[src/rtl/spi_apb_pkg.sv]
`default_nettype none
// ============================================================================
// Module      : spi_apb_pkg
// Description : Register map, bit positions and APB phase encoding shared by
//               the SPI APB controller and its RX FIFO.
// Revision    : 1.0 - initial release
// ============================================================================
package spi_apb_pkg;

    // Register select, taken from PADDR[3:2]
    localparam logic [1:0] c_reg_ctrl   = 2'd0;
    localparam logic [1:0] c_reg_status = 2'd1;
    localparam logic [1:0] c_reg_txdata = 2'd2;
    localparam logic [1:0] c_reg_rxdata = 2'd3;

    localparam int c_ctrl_apb_mode  = 0;
    localparam int c_ctrl_rx_irq_en = 1;
    localparam int c_ctrl_tx_irq_en = 2;

    localparam int c_st_rx_empty   = 0;
    localparam int c_st_rx_full    = 1;
    localparam int c_st_rx_ovf     = 2;
    localparam int c_st_tx_pending = 3;
    localparam int c_st_tx_udf     = 4;
    localparam int c_st_tx_ovw     = 5;
    localparam int c_st_rx_count   = 8;

    localparam logic [1:0] c_apb_idle   = 2'd0;
    localparam logic [1:0] c_apb_setup  = 2'd1;
    localparam logic [1:0] c_apb_access = 2'd2;

endpackage
`default_nettype wire

[src/rtl/spi_rx_fifo.sv]
`default_nettype none
// ============================================================================
// Module      : spi_rx_fifo
// Description : Synchronous FIFO for received SPI words. A push into a full
//               FIFO is dropped and flagged unless a pop frees a slot.
// Revision    : 1.0 - initial release
// ============================================================================
module spi_rx_fifo #(
    parameter int W     = 10,
    parameter int DEPTH = 4
) (
    input  logic                     clk,
    input  logic                     rst,
    input  logic                     push,
    input  logic [W-1:0]             push_data,
    input  logic                     pop,
    output logic [W-1:0]             head,
    output logic                     full,
    output logic                     empty,
    output logic                     overflow,
    output logic [$clog2(DEPTH):0]   count
);

    localparam int             AW     = $clog2(DEPTH);
    localparam int             CW     = AW + 1;
    localparam logic [AW:0]    c_full = CW'(DEPTH);

    logic [W-1:0]  r_mem [DEPTH];
    logic [AW-1:0] r_wr_ptr;
    logic [AW-1:0] r_rd_ptr;
    logic [AW:0]   r_count;
    logic          w_do_push;
    logic          w_do_pop;

    assign full      = (r_count == c_full);
    assign empty     = (r_count == '0);
    assign w_do_pop  = pop & ~empty;
    // A simultaneous pop frees the slot, so a full FIFO still accepts the push
    assign w_do_push = push & (~full | w_do_pop);
    assign overflow  = push & ~w_do_push;
    assign head      = r_mem[r_rd_ptr];
    assign count     = r_count;

    always_ff @(posedge clk) begin
        if (w_do_push) begin
            r_mem[r_wr_ptr] <= push_data;
        end
    end

    always_ff @(posedge clk) begin
        if (rst) begin
            r_wr_ptr <= '0;
            r_rd_ptr <= '0;
            r_count  <= '0;
        end else begin
            if (w_do_push) begin
                r_wr_ptr <= r_wr_ptr + AW'(1);
            end
            if (w_do_pop) begin
                r_rd_ptr <= r_rd_ptr + AW'(1);
            end
            case ({w_do_push, w_do_pop})
                2'b10:   r_count <= r_count + CW'(1);
                2'b01:   r_count <= r_count - CW'(1);
                default: r_count <= r_count;
            endcase
        end
    end

endmodule
`default_nettype wire

[src/rtl/spi_apb_ctrl.sv]
`default_nettype none
// ============================================================================
// Module      : spi_apb_ctrl
// Description : APB3 slave that feeds the SPI TX holding word, buffers
//               received SPI words and raises a level interrupt.
// Revision    : 1.0 - initial release
// ============================================================================
module spi_apb_ctrl
    import spi_apb_pkg::*;
#(
    parameter int RX_DEPTH = 4,
    parameter int ADDR_W   = 4,
    parameter int DATA_W   = 32
) (
    input  logic              clk,
    input  logic              rst,
    input  logic              PSEL,
    input  logic              PENABLE,
    input  logic              PWRITE,
    input  logic [ADDR_W-1:0] PADDR,
    input  logic [DATA_W-1:0] PWDATA,
    output logic [DATA_W-1:0] PRDATA,
    output logic              PREADY,
    output logic              PSLVERR,
    input  logic [9:0]        spi_rx_data,
    input  logic              spi_rx_valid,
    input  logic              spi_tx_valid,
    output logic [7:0]        spi_tx_data,
    output logic              spi_apb_mode,
    output logic              irq
);

    localparam int CW = $clog2(RX_DEPTH) + 1;

    logic [1:0]        r_state;
    logic              r_apb_mode;
    logic              r_rx_irq_en;
    logic              r_tx_irq_en;
    logic [7:0]        r_tx_data;
    logic              r_tx_pending;
    logic              r_tx_udf;
    logic              r_tx_ovw;
    logic              r_rx_ovf;
    logic              r_tx_valid_q;
    logic              r_tx_edge;
    logic              r_irq;

    logic              w_access;
    logic              w_wr;
    logic              w_rd;
    logic [1:0]        w_sel;
    logic              w_wr_ctrl;
    logic              w_wr_status;
    logic              w_wr_tx;
    logic              w_rd_rx;
    logic              w_fifo_pop;
    logic [9:0]        w_fifo_head;
    logic              w_fifo_full;
    logic              w_fifo_empty;
    logic              w_fifo_ovf;
    logic [CW-1:0]     w_fifo_count;
    logic              w_tx_udf_set;
    logic              w_tx_ovw_set;
    logic [DATA_W-1:0] w_status;
    logic              w_unused;

    // Only an enable phase that follows a setup phase counts as an access
    assign w_access    = PSEL & PENABLE & (r_state == c_apb_setup);
    assign w_wr        = w_access & PWRITE;
    assign w_rd        = w_access & ~PWRITE;
    assign w_sel       = PADDR[3:2];
    assign w_wr_ctrl   = w_wr & (w_sel == c_reg_ctrl);
    assign w_wr_status = w_wr & (w_sel == c_reg_status);
    assign w_wr_tx     = w_wr & (w_sel == c_reg_txdata);
    assign w_rd_rx     = w_rd & (w_sel == c_reg_rxdata);
    assign w_fifo_pop  = w_rd_rx & ~w_fifo_empty;
    assign w_unused    = ^{PADDR, PWDATA};

    assign w_tx_udf_set = r_tx_edge & ~r_tx_pending & ~w_wr_tx;
    assign w_tx_ovw_set = w_wr_tx & r_tx_pending;

    spi_rx_fifo #(
        .W     (10),
        .DEPTH (RX_DEPTH)
    ) u_rx_fifo (
        .clk       (clk),
        .rst       (rst),
        .push      (spi_rx_valid),
        .push_data (spi_rx_data),
        .pop       (w_fifo_pop),
        .head      (w_fifo_head),
        .full      (w_fifo_full),
        .empty     (w_fifo_empty),
        .overflow  (w_fifo_ovf),
        .count     (w_fifo_count)
    );

    always_ff @(posedge clk) begin
        if (rst) begin
            r_state <= c_apb_idle;
        end else if (PSEL & ~PENABLE) begin
            r_state <= c_apb_setup;
        end else if (w_access) begin
            r_state <= c_apb_access;
        end else begin
            r_state <= c_apb_idle;
        end
    end

    always_comb begin
        w_status                         = '0;
        w_status[c_st_rx_empty]          = w_fifo_empty;
        w_status[c_st_rx_full]           = w_fifo_full;
        w_status[c_st_rx_ovf]            = r_rx_ovf;
        w_status[c_st_tx_pending]        = r_tx_pending;
        w_status[c_st_tx_udf]            = r_tx_udf;
        w_status[c_st_tx_ovw]            = r_tx_ovw;
        w_status[c_st_rx_count +: CW]    = w_fifo_count;
    end

    always_comb begin
        PRDATA = '0;
        if (w_rd) begin
            case (w_sel)
                c_reg_ctrl:   PRDATA = DATA_W'({r_tx_irq_en, r_rx_irq_en, r_apb_mode});
                c_reg_status: PRDATA = w_status;
                c_reg_rxdata: PRDATA = w_fifo_empty ? '0 : DATA_W'(w_fifo_head);
                default:      PRDATA = '0;
            endcase
        end
    end

    assign PREADY  = 1'b1;
    assign PSLVERR = w_access & ((~PWRITE & (w_sel == c_reg_txdata)) |
                                 ( PWRITE & (w_sel == c_reg_rxdata)) |
                                 (w_rd_rx & w_fifo_empty));

    always_ff @(posedge clk) begin
        if (rst) begin
            r_apb_mode   <= 1'b0;
            r_rx_irq_en  <= 1'b0;
            r_tx_irq_en  <= 1'b0;
            r_tx_data    <= '0;
            r_tx_pending <= 1'b0;
            r_tx_udf     <= 1'b0;
            r_tx_ovw     <= 1'b0;
            r_rx_ovf     <= 1'b0;
            r_tx_valid_q <= 1'b0;
            r_tx_edge    <= 1'b0;
            r_irq        <= 1'b0;
        end else begin
            if (w_wr_ctrl) begin
                r_apb_mode  <= PWDATA[c_ctrl_apb_mode];
                r_rx_irq_en <= PWDATA[c_ctrl_rx_irq_en];
                r_tx_irq_en <= PWDATA[c_ctrl_tx_irq_en];
            end
            r_tx_valid_q <= spi_tx_valid;
            r_tx_edge    <= spi_tx_valid & ~r_tx_valid_q;
            // A software write in the consume cycle keeps the new word pending
            if (w_wr_tx) begin
                r_tx_data    <= PWDATA[7:0];
                r_tx_pending <= 1'b1;
            end else if (r_tx_edge) begin
                r_tx_pending <= 1'b0;
            end
            r_tx_udf <= w_tx_udf_set | (r_tx_udf & ~(w_wr_status & PWDATA[c_st_tx_udf]));
            r_tx_ovw <= w_tx_ovw_set | (r_tx_ovw & ~(w_wr_status & PWDATA[c_st_tx_ovw]));
            r_rx_ovf <= w_fifo_ovf   | (r_rx_ovf & ~(w_wr_status & PWDATA[c_st_rx_ovf]));
            r_irq    <= (r_rx_irq_en & ~w_fifo_empty) | (r_tx_irq_en & ~r_tx_pending) |
                        r_rx_ovf | r_tx_udf;
        end
    end

    assign spi_tx_data  = r_tx_data;
    assign spi_apb_mode = r_apb_mode;
    assign irq          = r_irq;

endmodule
`default_nettype wire

[config.mk]
export PLATFORM = ihp-sg13g2
export DESIGN_NAME = spi_apb_ctrl
export DESIGN_NICKNAME = d
export VERILOG_FILES = /design/src/rtl/spi_apb_pkg.sv /design/src/rtl/spi_rx_fifo.sv /design/src/rtl/spi_apb_ctrl.sv
export SDC_FILE = /design/constraint.sdc
export NUM_CORES = 1
export LEC_CHECK = 0
export BUFFER_PORTS_ARGS = -buffer_cell sg13g2_buf_2
export CORE_UTILIZATION = 45
export DETAILED_ROUTE_END_ITERATION = 6
export GPL_ROUTABILITY_DRIVEN = 0
export PLACE_DENSITY = 0.74
export SYNTH_ARGS = -nofsm -noshare
export SYNTH_HDL_FRONTEND = slang
export SYNTH_HIERARCHICAL = 1
export SYNTH_SLANG_ARGS = --single-unit
[constraint.sdc]
create_clock -name clk -period 1.7 [get_ports clk]
set_input_delay 0.255 -clock clk [delete_from_list [all_inputs] [get_ports clk]]
set_output_delay 0.255 -clock clk [all_outputs]
set_load 0.05 [all_outputs]
==> results_dict.tcl, run 1 <==
set metrics [dict create \
    maximum_number_of_pins_on_one_net_before_global_route_repair 17 \
    leakage_nw 397.5 \
    cts_tree "built" \
    grt_antenna_before_repair 0 \
    synth.area.top_cells "dfrbpq_1 (54%), mux2_1 (12%), mux4_1 (6.1%), nand2_1 (3.1%), a21oi_1 (3.0%)" \
    drt_iter0_markers 109 \
    hold_path_origin "PENABLE" \
    drt_first_pass_iters 4 \
    startpoint_type "register" \
    grt_pass1_wl_um 16980 \
    timing.final.hold_violations 0 \
    maximum_achievable_frequency_mhz 621.1 \
    ir_drop_mv 5.096 \
    ctsRootBufferMaster "buf_4" \
    finalInstanceArea_um2 7777 \
    hold_buffers 0 \
    clock_tree.htree_level_count 4 \
    critical_path.max_fanout 5 \
    cts-buffers-inserted 17 \
    groute.usage.overall 0.06483 \
    cts.reportedPaths.clkPinSlew_ps 30 \
    ys_seq_elements 69 \
    cp-end-kind "output port" \
    wl_metal3_um 4562 \
    worst-endpoint-required_ps 1440 \
    timing.final.crit_share 0.9471 \
    clock_latency_ps 330 \
    mapped_cell_area_um2 6254 \
    worstReg2RegStart "r_state[1]" \
    first_global_vias 2604 \
    yosysSeqAreaShare 0.5405 \
    tritoncts_num_sinks 69 \
    placement.io_buffers 48 \
    cap_violations 0 \
    tns_ps 0 \
    placed_cell_area_um2 7201 \
    wl_per_cell_um 23.50 \
    timing_worst_slew_pin_value_ps 472.0 \
    fin_skew_ps 3.283 \
    route.layer.metal2.wl_um 6287 \
    final_layout_size_suffix_gt1_frac 0.1949 \
    row_count 30 \
    synthTopCellsByCount "dfrbpq_1 (69), mux2_1 (41), nand2_1 (27), buf_1 (26), a21oi_1 (21)" \
    run_status "finished, violations left" \
    worst_setup_path_startpoint "r_state[1]" \
    cts-root-to-sink-buffers 2 \
    violations "max-fanout violations" \
    synthesis.yosys.warnings 4 \
    finalSetupViolCount 0 \
    final.hold.worst_slack_ps 56.86 \
    final.setup.worst_slack_ps 89.89 \
    io-pin-count 97 \
    number_of_antenna_diodes 0 \
    drv_fanout 1 \
    route.antenna.remaining_nets 0 \
    finalNetCount 511 \
    taps 0 \
    max_slew_headroom_at_the_worst_pin 0.8118 \
    post-place-ws_ps 93.55 \
    areaGrowthSynthToFinish_pct 24.34 \
    timing.setup.critical_path_class "reg2out" \
    yosys_most_used_dff "dfrbpq_1" \
    avgViaCountPerCell 5.263 \
    power_density_nw_per_um2 557.7 \
    drt_wl_total_um 10970 \
    dr_wl_metal4_um 111 \
    synth.most_common_cell "dfrbpq_1" \
    dp_hpwl_um 8557 \
    num-fill-cells 676 \
    final_max_slew_viol_count 0 \
    die_w_um 152.9 \
    hold_path.class "in2reg" \
    yosys.area.top_type "dfrbpq_1" \
    syn_area_per_cell_um2 20.37 \
    post-route-min-period_ps 1610 \
    drc_errors 0 \
    total_power_w 0.004337 \
    initial_core_util 0.4690 \
    grt_setup_unrepaired "true" \
    syn-instance-count 307 \
    core_area_um2 13340 \
    detailroute.via_count 2458 \
    fp.dieArea_um2 23380 \
    worst_ep_arrival_ps 1360 \
    dieHeight_um 152.9 \
    synth_top_area_frac 0.5405 \
    globalRouteOverflowTotal 0 \
    library_cells_used_by_synthesis 35 \
]
==> routing by layer <==
metal / global-route usage / vias up / part of all wire
Metal3: 0.09723 / 34 / 0.42
Metal2: 0.1709 / 1099 / 0.57
Metal1: - / 1319 / -
Metal5: 0 / - / 0.0010
Metal4: 0 / 6 / 0.010
==> logic make-up (layout without fill, tap and decap cells) <==
logic type,after synthesis,in the layout,synth area share
buffers and inverters,46,118,0.06818
other,3,91,0.003481
AO/OA/AOI/OAI,37,37,0.05569
XOR/XNOR,5,5,0.01160
AND/OR/NAND/NOR,96,96,0.1407
multiplexers,51,51,0.1799
flip-flops,69,69,0.5405
==> state kept, by name (all words and copies together), names as in the netlist, 2 cells and up, named ones only <==
signal	flops
spi_tx_data	8
u_rx_fifo/r_rd_ptr	2
u_rx_fifo/r_wr_ptr	2
u_rx_fifo/count	3
u_rx_fifo/r_mem	40
r_state	2
==> through the flow <==
stage / util / instances
after floorplan: - / 395
after global placement: 0.5400 / 436
after detailed placement: 0.5400 / 436
after CTS: 0.5769 / 465
after global routing: 0.5831 / 467
final: 0.5831 / 467
==> power by group <==
| part | total (W) | switching [W] | internal (W) |
|---|---|---|---|
| clock network | 0.00119 | 0.000458 | 0.000727 |
| logic | 0.000426 | 0.000186 | 0.000240 |
| registers | 0.00273 | 0.000111 | 0.00261 |
| total | 0.00434 | 0.000755 | 0.00358 |
==> layout make-up <==
class                           instances  area [um2]  share of cell area
Tie cell                               91       660.4             0.08493
Timing Repair Buffer                   80       758.4             0.09753
Clock buffer                           17       391.9             0.05040
Inverter                               10       67.13            0.008633
Multi-Input combinational cell        189        2455              0.3157
Clock inverter                         11       59.88            0.007699
Sequential cell                        69        3384              0.4351
==> repair_timing <==
| item | CTS | global route |
|---|---|---|
| resized for setup | 6 | 11 |
| pin swaps | 1 | 1 |
| setup endpoints to repair | 9 | 9 |
| endpoints found under the hold margin | 0 | 0 |
| setup buffers | 1 | 2 |
==> path summary, 6_finish.rpt <==
path                                              end  slack [ps]  depth (start not counted)
worst max-delay path                        PRDATA[3]          90                          6
worst max register to register  u_rx_fifo/r_mem[0][9]         200                         10
worst min-delay path                       r_state[0]          60                          2
worst min register to register              r_tx_edge         230                          1
==> cells in the final DEF (no fill, tap or decap), types with 3 or more instances in the layout <==
master,n
nand3_1,6
nor3_1,5
o21ai_1,12
nand2b_1,10
nor2b_1,10
nor2_1,10
and2_1,6
tielo,21
mux2_1,41
a21o_1,3
mux4_1,10
xor2_1,3
buf_8,18
buf_2,48
nor4_1,3
inv_1,20
buf_1,22
a21oi_1,21
nor3_2,4
tiehi,70
dfrbpq_1,67
buf_4,9
nand2_1,27
==> critical path, stage by stage (launching register included) <==
cell	delay [ps]
dfrbpq_1	170
nand2b_2	110
or2_1	120
or4_1	180
buf_1	140
o21ai_1	140
buf_4	170
Power figures use the tool's default switching activity.
==> inputs of run 2 (changes only) <==
--- a/config.mk
+++ b/config.mk
@@ -6,9 +6,9 @@
 export NUM_CORES = 1
 export LEC_CHECK = 0
-export BUFFER_PORTS_ARGS = -buffer_cell sg13g2_buf_2
 export CORE_UTILIZATION = 45
 export DETAILED_ROUTE_END_ITERATION = 6
+export DONT_BUFFER_PORTS = 1
 export GPL_ROUTABILITY_DRIVEN = 0
-export PLACE_DENSITY = 0.74
+export PLACE_DENSITY = 0.66
 export SYNTH_ARGS = -nofsm -noshare
 export SYNTH_HDL_FRONTEND = slang
==> constraint.sdc (replaced) <==
create_clock -name clk -period 1.7 [get_ports clk]
set_input_delay 0.34 -clock clk [delete_from_list [all_inputs] [get_ports clk]]
set_output_delay 0.34 -clock clk [all_outputs]
set_load 0.05 [all_outputs]
==> run 2 against run 1 <==
  * The flow still finishes with violations (max-fanout violations)
  * Utilization shrank 1.7 points
  * Hold slack better by 3.2 ps
  * Global-route usage is 0.10 points lower
  * Register-to-register slack worse by 80 ps
  * Critical path type unchanged
==> results_dict.tcl, run 2 (synthesized netlist as in run 1, its figures left out) <==
set metrics [dict create \
    run_status "finished, violations left" \
    violations "max-fanout violations" \
    dp_hpwl_um 8058 \
    finalNetCount 469 \
    cts-buffers-inserted 17 \
    tritoncts_num_sinks 69 \
    hold_buffers 0 \
    clock_latency_ps 330 \
    final_util 0.5661 \
    first_global_vias 2423 \
    grt_setup_unrepaired "true" \
    worst_ep_arrival_ps 1360 \
    timing.final.hold_violations 0 \
    ir_drop_mv 12.74 \
    number_of_flip_flops_in_the_largest_register 40 \
    final_cell_count_no_fill 425 \
    finalSetupViolCount 0 \
    initial_core_util 0.4690 \
    tns_ps 0 \
    dr_wl_metal4_um 111 \
    grt_pass1_wl_um 16390 \
    cts.reportedPaths.clkPinSlew_ps 30 \
    placement.io_buffers 0 \
    critical-path-max-stage-delay_ps 200 \
    leakage_nw 406.2 \
    timing_worst_slew_pin_value_ps 479.2 \
    number_of_antenna_diodes 0 \
    areaGrowthSynthToFinish_pct 20.71 \
    startpoint_type "register" \
    timing.setup.critical_path_class "reg2out" \
    clock_tree.htree_level_count 4 \
    layout_common_cells "tiehi (70), dfrbpq_1 (66), mux2_1 (41), buf_8 (28), nand2_1 (27)" \
    post-route-min-period_ps 1700 \
    row_count 30 \
    maximum_number_of_pins_on_one_net_before_global_route_repair 29 \
    crit_path_top_delay_cell "or4_1" \
    mostFrequentLayoutCell "tiehi" \
    worst-path-buf-inv 2 \
    detailroute.via_count 2281 \
    power_density_nw_per_um2 567.5 \
    worst-endpoint-required_ps 1360 \
    critical_path.top_delay_family "simple AND/OR/NAND/NOR gates" \
    drt_first_pass_iters 4 \
    avgViaCountPerCell 5.367 \
    final_max_slew_viol_count 0 \
    fp.dieArea_um2 23380 \
    wl_metal3_um 4763 \
    io-pin-count 97 \
    cap_violations 0 \
    max_slew_headroom_at_the_worst_pin 0.8089 \
    path_cells "nand2b_2, or2_1, or4_1, buf_2, o21ai_1, buf_8" \
    route.layer.metal2.wl_um 5669 \
    taps 0 \
    drv_fanout 1 \
    critical_path.max_fanout 5 \
    wl_per_cell_um 24.81 \
    num-fill-cells 717 \
    dieHeight_um 152.9 \
    die_w_um 152.9 \
    drt_wl_total_um 10540 \
    route.antenna.remaining_nets 0 \
    globalRouteOverflowTotal 0 \
    groute.usage.overall 0.06381 \
    cts_tree "built" \
    cts-root-to-sink-buffers 2 \
    fin_skew_ps 3.544 \
    timing.final.crit_share 0.9998 \
    grt_antenna_before_repair 0 \
    cp-end-kind "output port" \
    largest-register "u_rx_fifo/r_mem" \
    final.hold.worst_slack_ps 60.01 \
    ctsRootBufferMaster "buf_4" \
    final_layout_size_suffix_gt1_frac 0.1341 \
    drt_iter0_markers 136 \
    maximum_achievable_frequency_mhz 588.4 \
    placed_cells 393 \
    hold_path.class "in2reg" \
    drc_errors 0 \
    core_area_um2 13340 \
]
run 2: cell count changes in the layout (fill, tap and decap cells not counted), moves of 6 or more:
cell | before | now
buf_8 | 18 | 28
buf_4 | 9 | 3
buf_2 | 48 | 9
buf_1 | 22 | 14
run 2: metal layers:
metal	up-vias	share of wire	track usage
Metal5	-	0	0
Metal4	0	0.011	0
Metal3	23	0.45	0.09976
Metal1	1234	-	-
Metal2	1024	0.54	0.1629
run 2: cell type report:
class                   instances  area [um2]  share of cell area
flip-flops and latches         69        3386              0.4484
multi-input cells             189        2444              0.3237
tie cells                      91       660.4             0.08748
repair buffers                 38       540.7             0.07162
clock buffers                  17       391.9             0.05191
inverters                      10       67.13            0.008892
clock inverters                11       59.88            0.007931
run 2: what timing repair did:
item,CTS,global route
gates resized for setup,11,6
gates cloned,0,0
setup buffers,2,2
setup endpoints to repair,10,12
pin swaps,4,2
run 2: worst paths after layout:
check / cells past startpoint / slack, ps / endpoint / start
worst min-delay path: 1 / 60 / u_rx_fifo/count[0] / rst
worst min register to register: 1 / 230 / r_tx_edge / r_tx_valid_q
worst max-delay path: 6 / 0.4 / PRDATA[8] / r_state[1]
worst max register to register: 10 / 120 / u_rx_fifo/r_mem[0][5] / r_state[1]
run 2: power by group:
part | internal [W] | switching, W
combinational | 0.000222 | 0.000158
clock | 0.000728 | 0.000456
sequential | 0.00261 | 0.000106
run 2: metrics by stage:
| step | setup WS [ps] | instance area, um2 | power [W] |
|---|---|---|---|
| finish | 0.3658 | 7550 | 0.004285 |
| global route | -94.43 | 7550 | 0.004459 |
| CTS | -20.63 | 7519 | 0.004313 |
| detailed placement | 46.45 | 6965 | 0.003116 |
| global placement | 77.06 | 6965 | 0.003099 |
| floorplan | 64.38 | 6893 | 0.003060 |
run 2: worst reg2reg max path: cells and delay by family (launching register included):
family          cells  stage delay [ps]
simple gates        5              640
buf+inv             3              320
mux                 1              210
flops               1              170
compound gates      1              140
==> inputs of run 3 (changes only) <==
- CORE_ASPECT_RATIO: not set -> 1.75
==> run 3 against run 2 <==
  * The flow still finishes with violations (max-fanout violations)
  * Global-route usage grew 0.41 points
  * Clock power grew 69%
  * Maximum frequency grew 4.7%
  * Via count grew 0.13%
  * Final cell count shrank 0.47%
  * Cell area grew 4.3%
  * Power grew 19%
  * Register-to-register slack gained 100 ps
  * Hold slack gained 44 ps
  * Die area grew 1.4%
  * Critical path type unchanged
  * Largest power group unchanged
==> results_dict.tcl, run 3 (synthesized netlist as in run 1, its figures left out) <==
set metrics [dict create \
    fin_skew_ps 5.215 \
    number_of_flip_flops_in_the_largest_register 40 \
    worst_hold_path.endpoint "r_state[0]" \
    maximum_number_of_pins_on_one_net_before_global_route_repair 29 \
    tns_ps 0 \
    share_seq_of_total_power 0.534 \
    final.hold.worst_slack_ps 104.4 \
    timing_worst_slew_pin_value_ps 263.1 \
    io-pin-count 97 \
    grt_setup_unrepaired "true" \
    final_max_slew_viol_count 0 \
    ctsRootBufferMaster "buf_8" \
    hold_buffers 0 \
    finalSetupViolCount 0 \
    cts-buffers-inserted 17 \
    taps 0 \
    hold_path.class "in2reg" \
    tritoncts_num_sinks 69 \
    dp_hpwl_um 8644 \
    post-route-min-period_ps 1623 \
    cts-root-to-sink-buffers 2 \
    drt_wl_total_um 10920 \
    wl_metal3_um 4467 \
    timing.setup.critical_path_class "reg2out" \
    cp-end-kind "output port" \
    clock_power_share 0.391 \
    avgViaCountPerCell 5.400 \
    placed_cells 393 \
    internal_power_w 0.004267 \
    worstRegToRegCells 10 \
    drt_first_pass_iters 4 \
    core_area_um2 13430 \
    globalRouteOverflowTotal 0 \
    num-fill-cells 681 \
    drt_iter0_markers 128 \
    route.top_layer_used "Metal4" \
    initial_core_util 0.4658 \
    areaGrowthSynthToFinish_pct 25.96 \
    max_slew_headroom_at_the_worst_pin 0.8951 \
    power_density_nw_per_um2 647.6 \
    die_w_um 124.1 \
    route.antenna.remaining_nets 0 \
    timing.final.hold_violations 0 \
    largest-register "u_rx_fifo/r_mem" \
    clock_tree.htree_level_count 4 \
    switching_share_of_power 0.1635 \
    hold_path_origin "PENABLE" \
    final_layout_size_suffix_gt1_frac 0.1348 \
    grt_pass1_wl_um 17200 \
    startpoint_type "register" \
    worstReg2RegStart "r_state[1]" \
    ff2ff_setup_slack_ps 220 \
    detailroute.via_count 2284 \
    route.layer.metal2.wl_um 6388 \
    maximum_achievable_frequency_mhz 616.2 \
    mostFrequentLayoutCell "tiehi" \
    cts.reportedPaths.clkPinSlew_ps 30 \
    groute.usage.overall 0.06795 \
    combinationalPowerShare 0.075 \
    hold-path-cell-count 1 \
    ir_drop_mv 6.272 \
    first_global_vias 2377 \
    cts_tree "built" \
    run_status "finished, violations left" \
    critical_path.max_fanout 8 \
    total_power_w 0.005102 \
    drc_errors 0 \
    worst_ep_arrival_ps 1280 \
    dieHeight_um 191.0 \
    number_of_antenna_diodes 0 \
    drv_fanout 1 \
    leakage_nw 403.4 \
    finalNetCount 467 \
    grt_antenna_before_repair 0 \
    clock_latency_ps 290 \
    wl_per_cell_um 25.83 \
    row_count 40 \
    worst-endpoint-required_ps 1360 \
    final_util 0.5868 \
    violations "max-fanout violations" \
    timing.final.crit_share 0.9547 \
    dr_wl_metal4_um 69 \
    layout_common_cells "tiehi (70), dfrbpq_1 (69), mux2_1 (41), nand2_1 (27)" \
    final_cell_count_no_fill 423 \
    switching_power_w 0.0008340 \
    placement.io_buffers 0 \
    timing.rr.end "u_rx_fifo/r_mem[2][1]" \
    cap_violations 0 \
    fp.dieArea_um2 23700 \
]
==> run 3: cell types whose count changed in the layout (fill, tap and decap cells not counted) <==
cell      delta
nor2_1       -1
dfrbpq_1     +3
dfrbpq_2     -3
buf_2        +1
nor2_2       +1
buf_16      +15
buf_1        -4
buf_8       -14
==> run 3: how the worst max path moves through the flow <==
stage | start | endpoint | slack, ps | cells after the start
CTS | u_rx_fifo/count[1] | PRDATA[0] | 40 | 6
finish | r_state[1] | PRDATA[7] | 80 | 8
detailed placement | PENABLE | u_rx_fifo/r_mem[2][1] | 80 | 9
global route | r_state[1] | PRDATA[7] | -20 | 8
floorplan | PENABLE | PRDATA[3] | 60 | 6
global placement | PENABLE | PRDATA[5] | 80 | 6
==> run 3: worst max-delay path: stages (launching register included) <==
cell and delay [ps]:
dfrbpq_1 160, nand2b_2 100, or2_1 120, or4_1 180, buf_4 100, inv_8 30
buf_4 100, and2_1 110, buf_8 90
==> run 3: layout make-up <==
class / instances / area [um2] / area share
inverters: 10 / 67.13 / 0.008521
repair buffers: 36 / 513.5 / 0.06518
clock buffers: 17 / 749.3 / 0.09512
tie cells: 91 / 660.4 / 0.08383
clock inverters: 11 / 59.88 / 0.007600
multi-input cells: 189 / 2448 / 0.3107
flip-flops and latches: 69 / 3380 / 0.4291
==> run 3: through the flow <==
stage,area (um2),setup slack [ps]
CTS,7851,40.36
global route,7878,-17.18
finish,7878,77.04
detailed placement,7002,81.47
global placement,7002,75.46
floorplan,6893,64.38
==> run 3: what timing repair did <==
item,4_1_cts,5_1_grt
pin swaps,3,1
setup buffers,2,0
endpoints found under the setup margin,8,5
resized for setup,4,7
==> run 3: power by group through the flow <==
stage	clock network [W]	registers, W	logic (W)
global route	0.00210	0.00275	0.000420
finish	0.00199	0.00273	0.000382
global placement	0	0.00274	0.000366
detailed placement	0	0.00275	0.000375
floorplan	0	0.00271	0.000354
CTS	0.00202	0.00273	0.000380
==> run 3: layer usage <==
| layer | vias up | global-route usage |
|---|---|---|
| Metal2 | 1027 | 0.1863 |
| Metal4 | 0 | 0 |
| Metal3 | 18 | 0.09707 |
| Metal5 | - | 0 |
| Metal1 | 1239 | - |
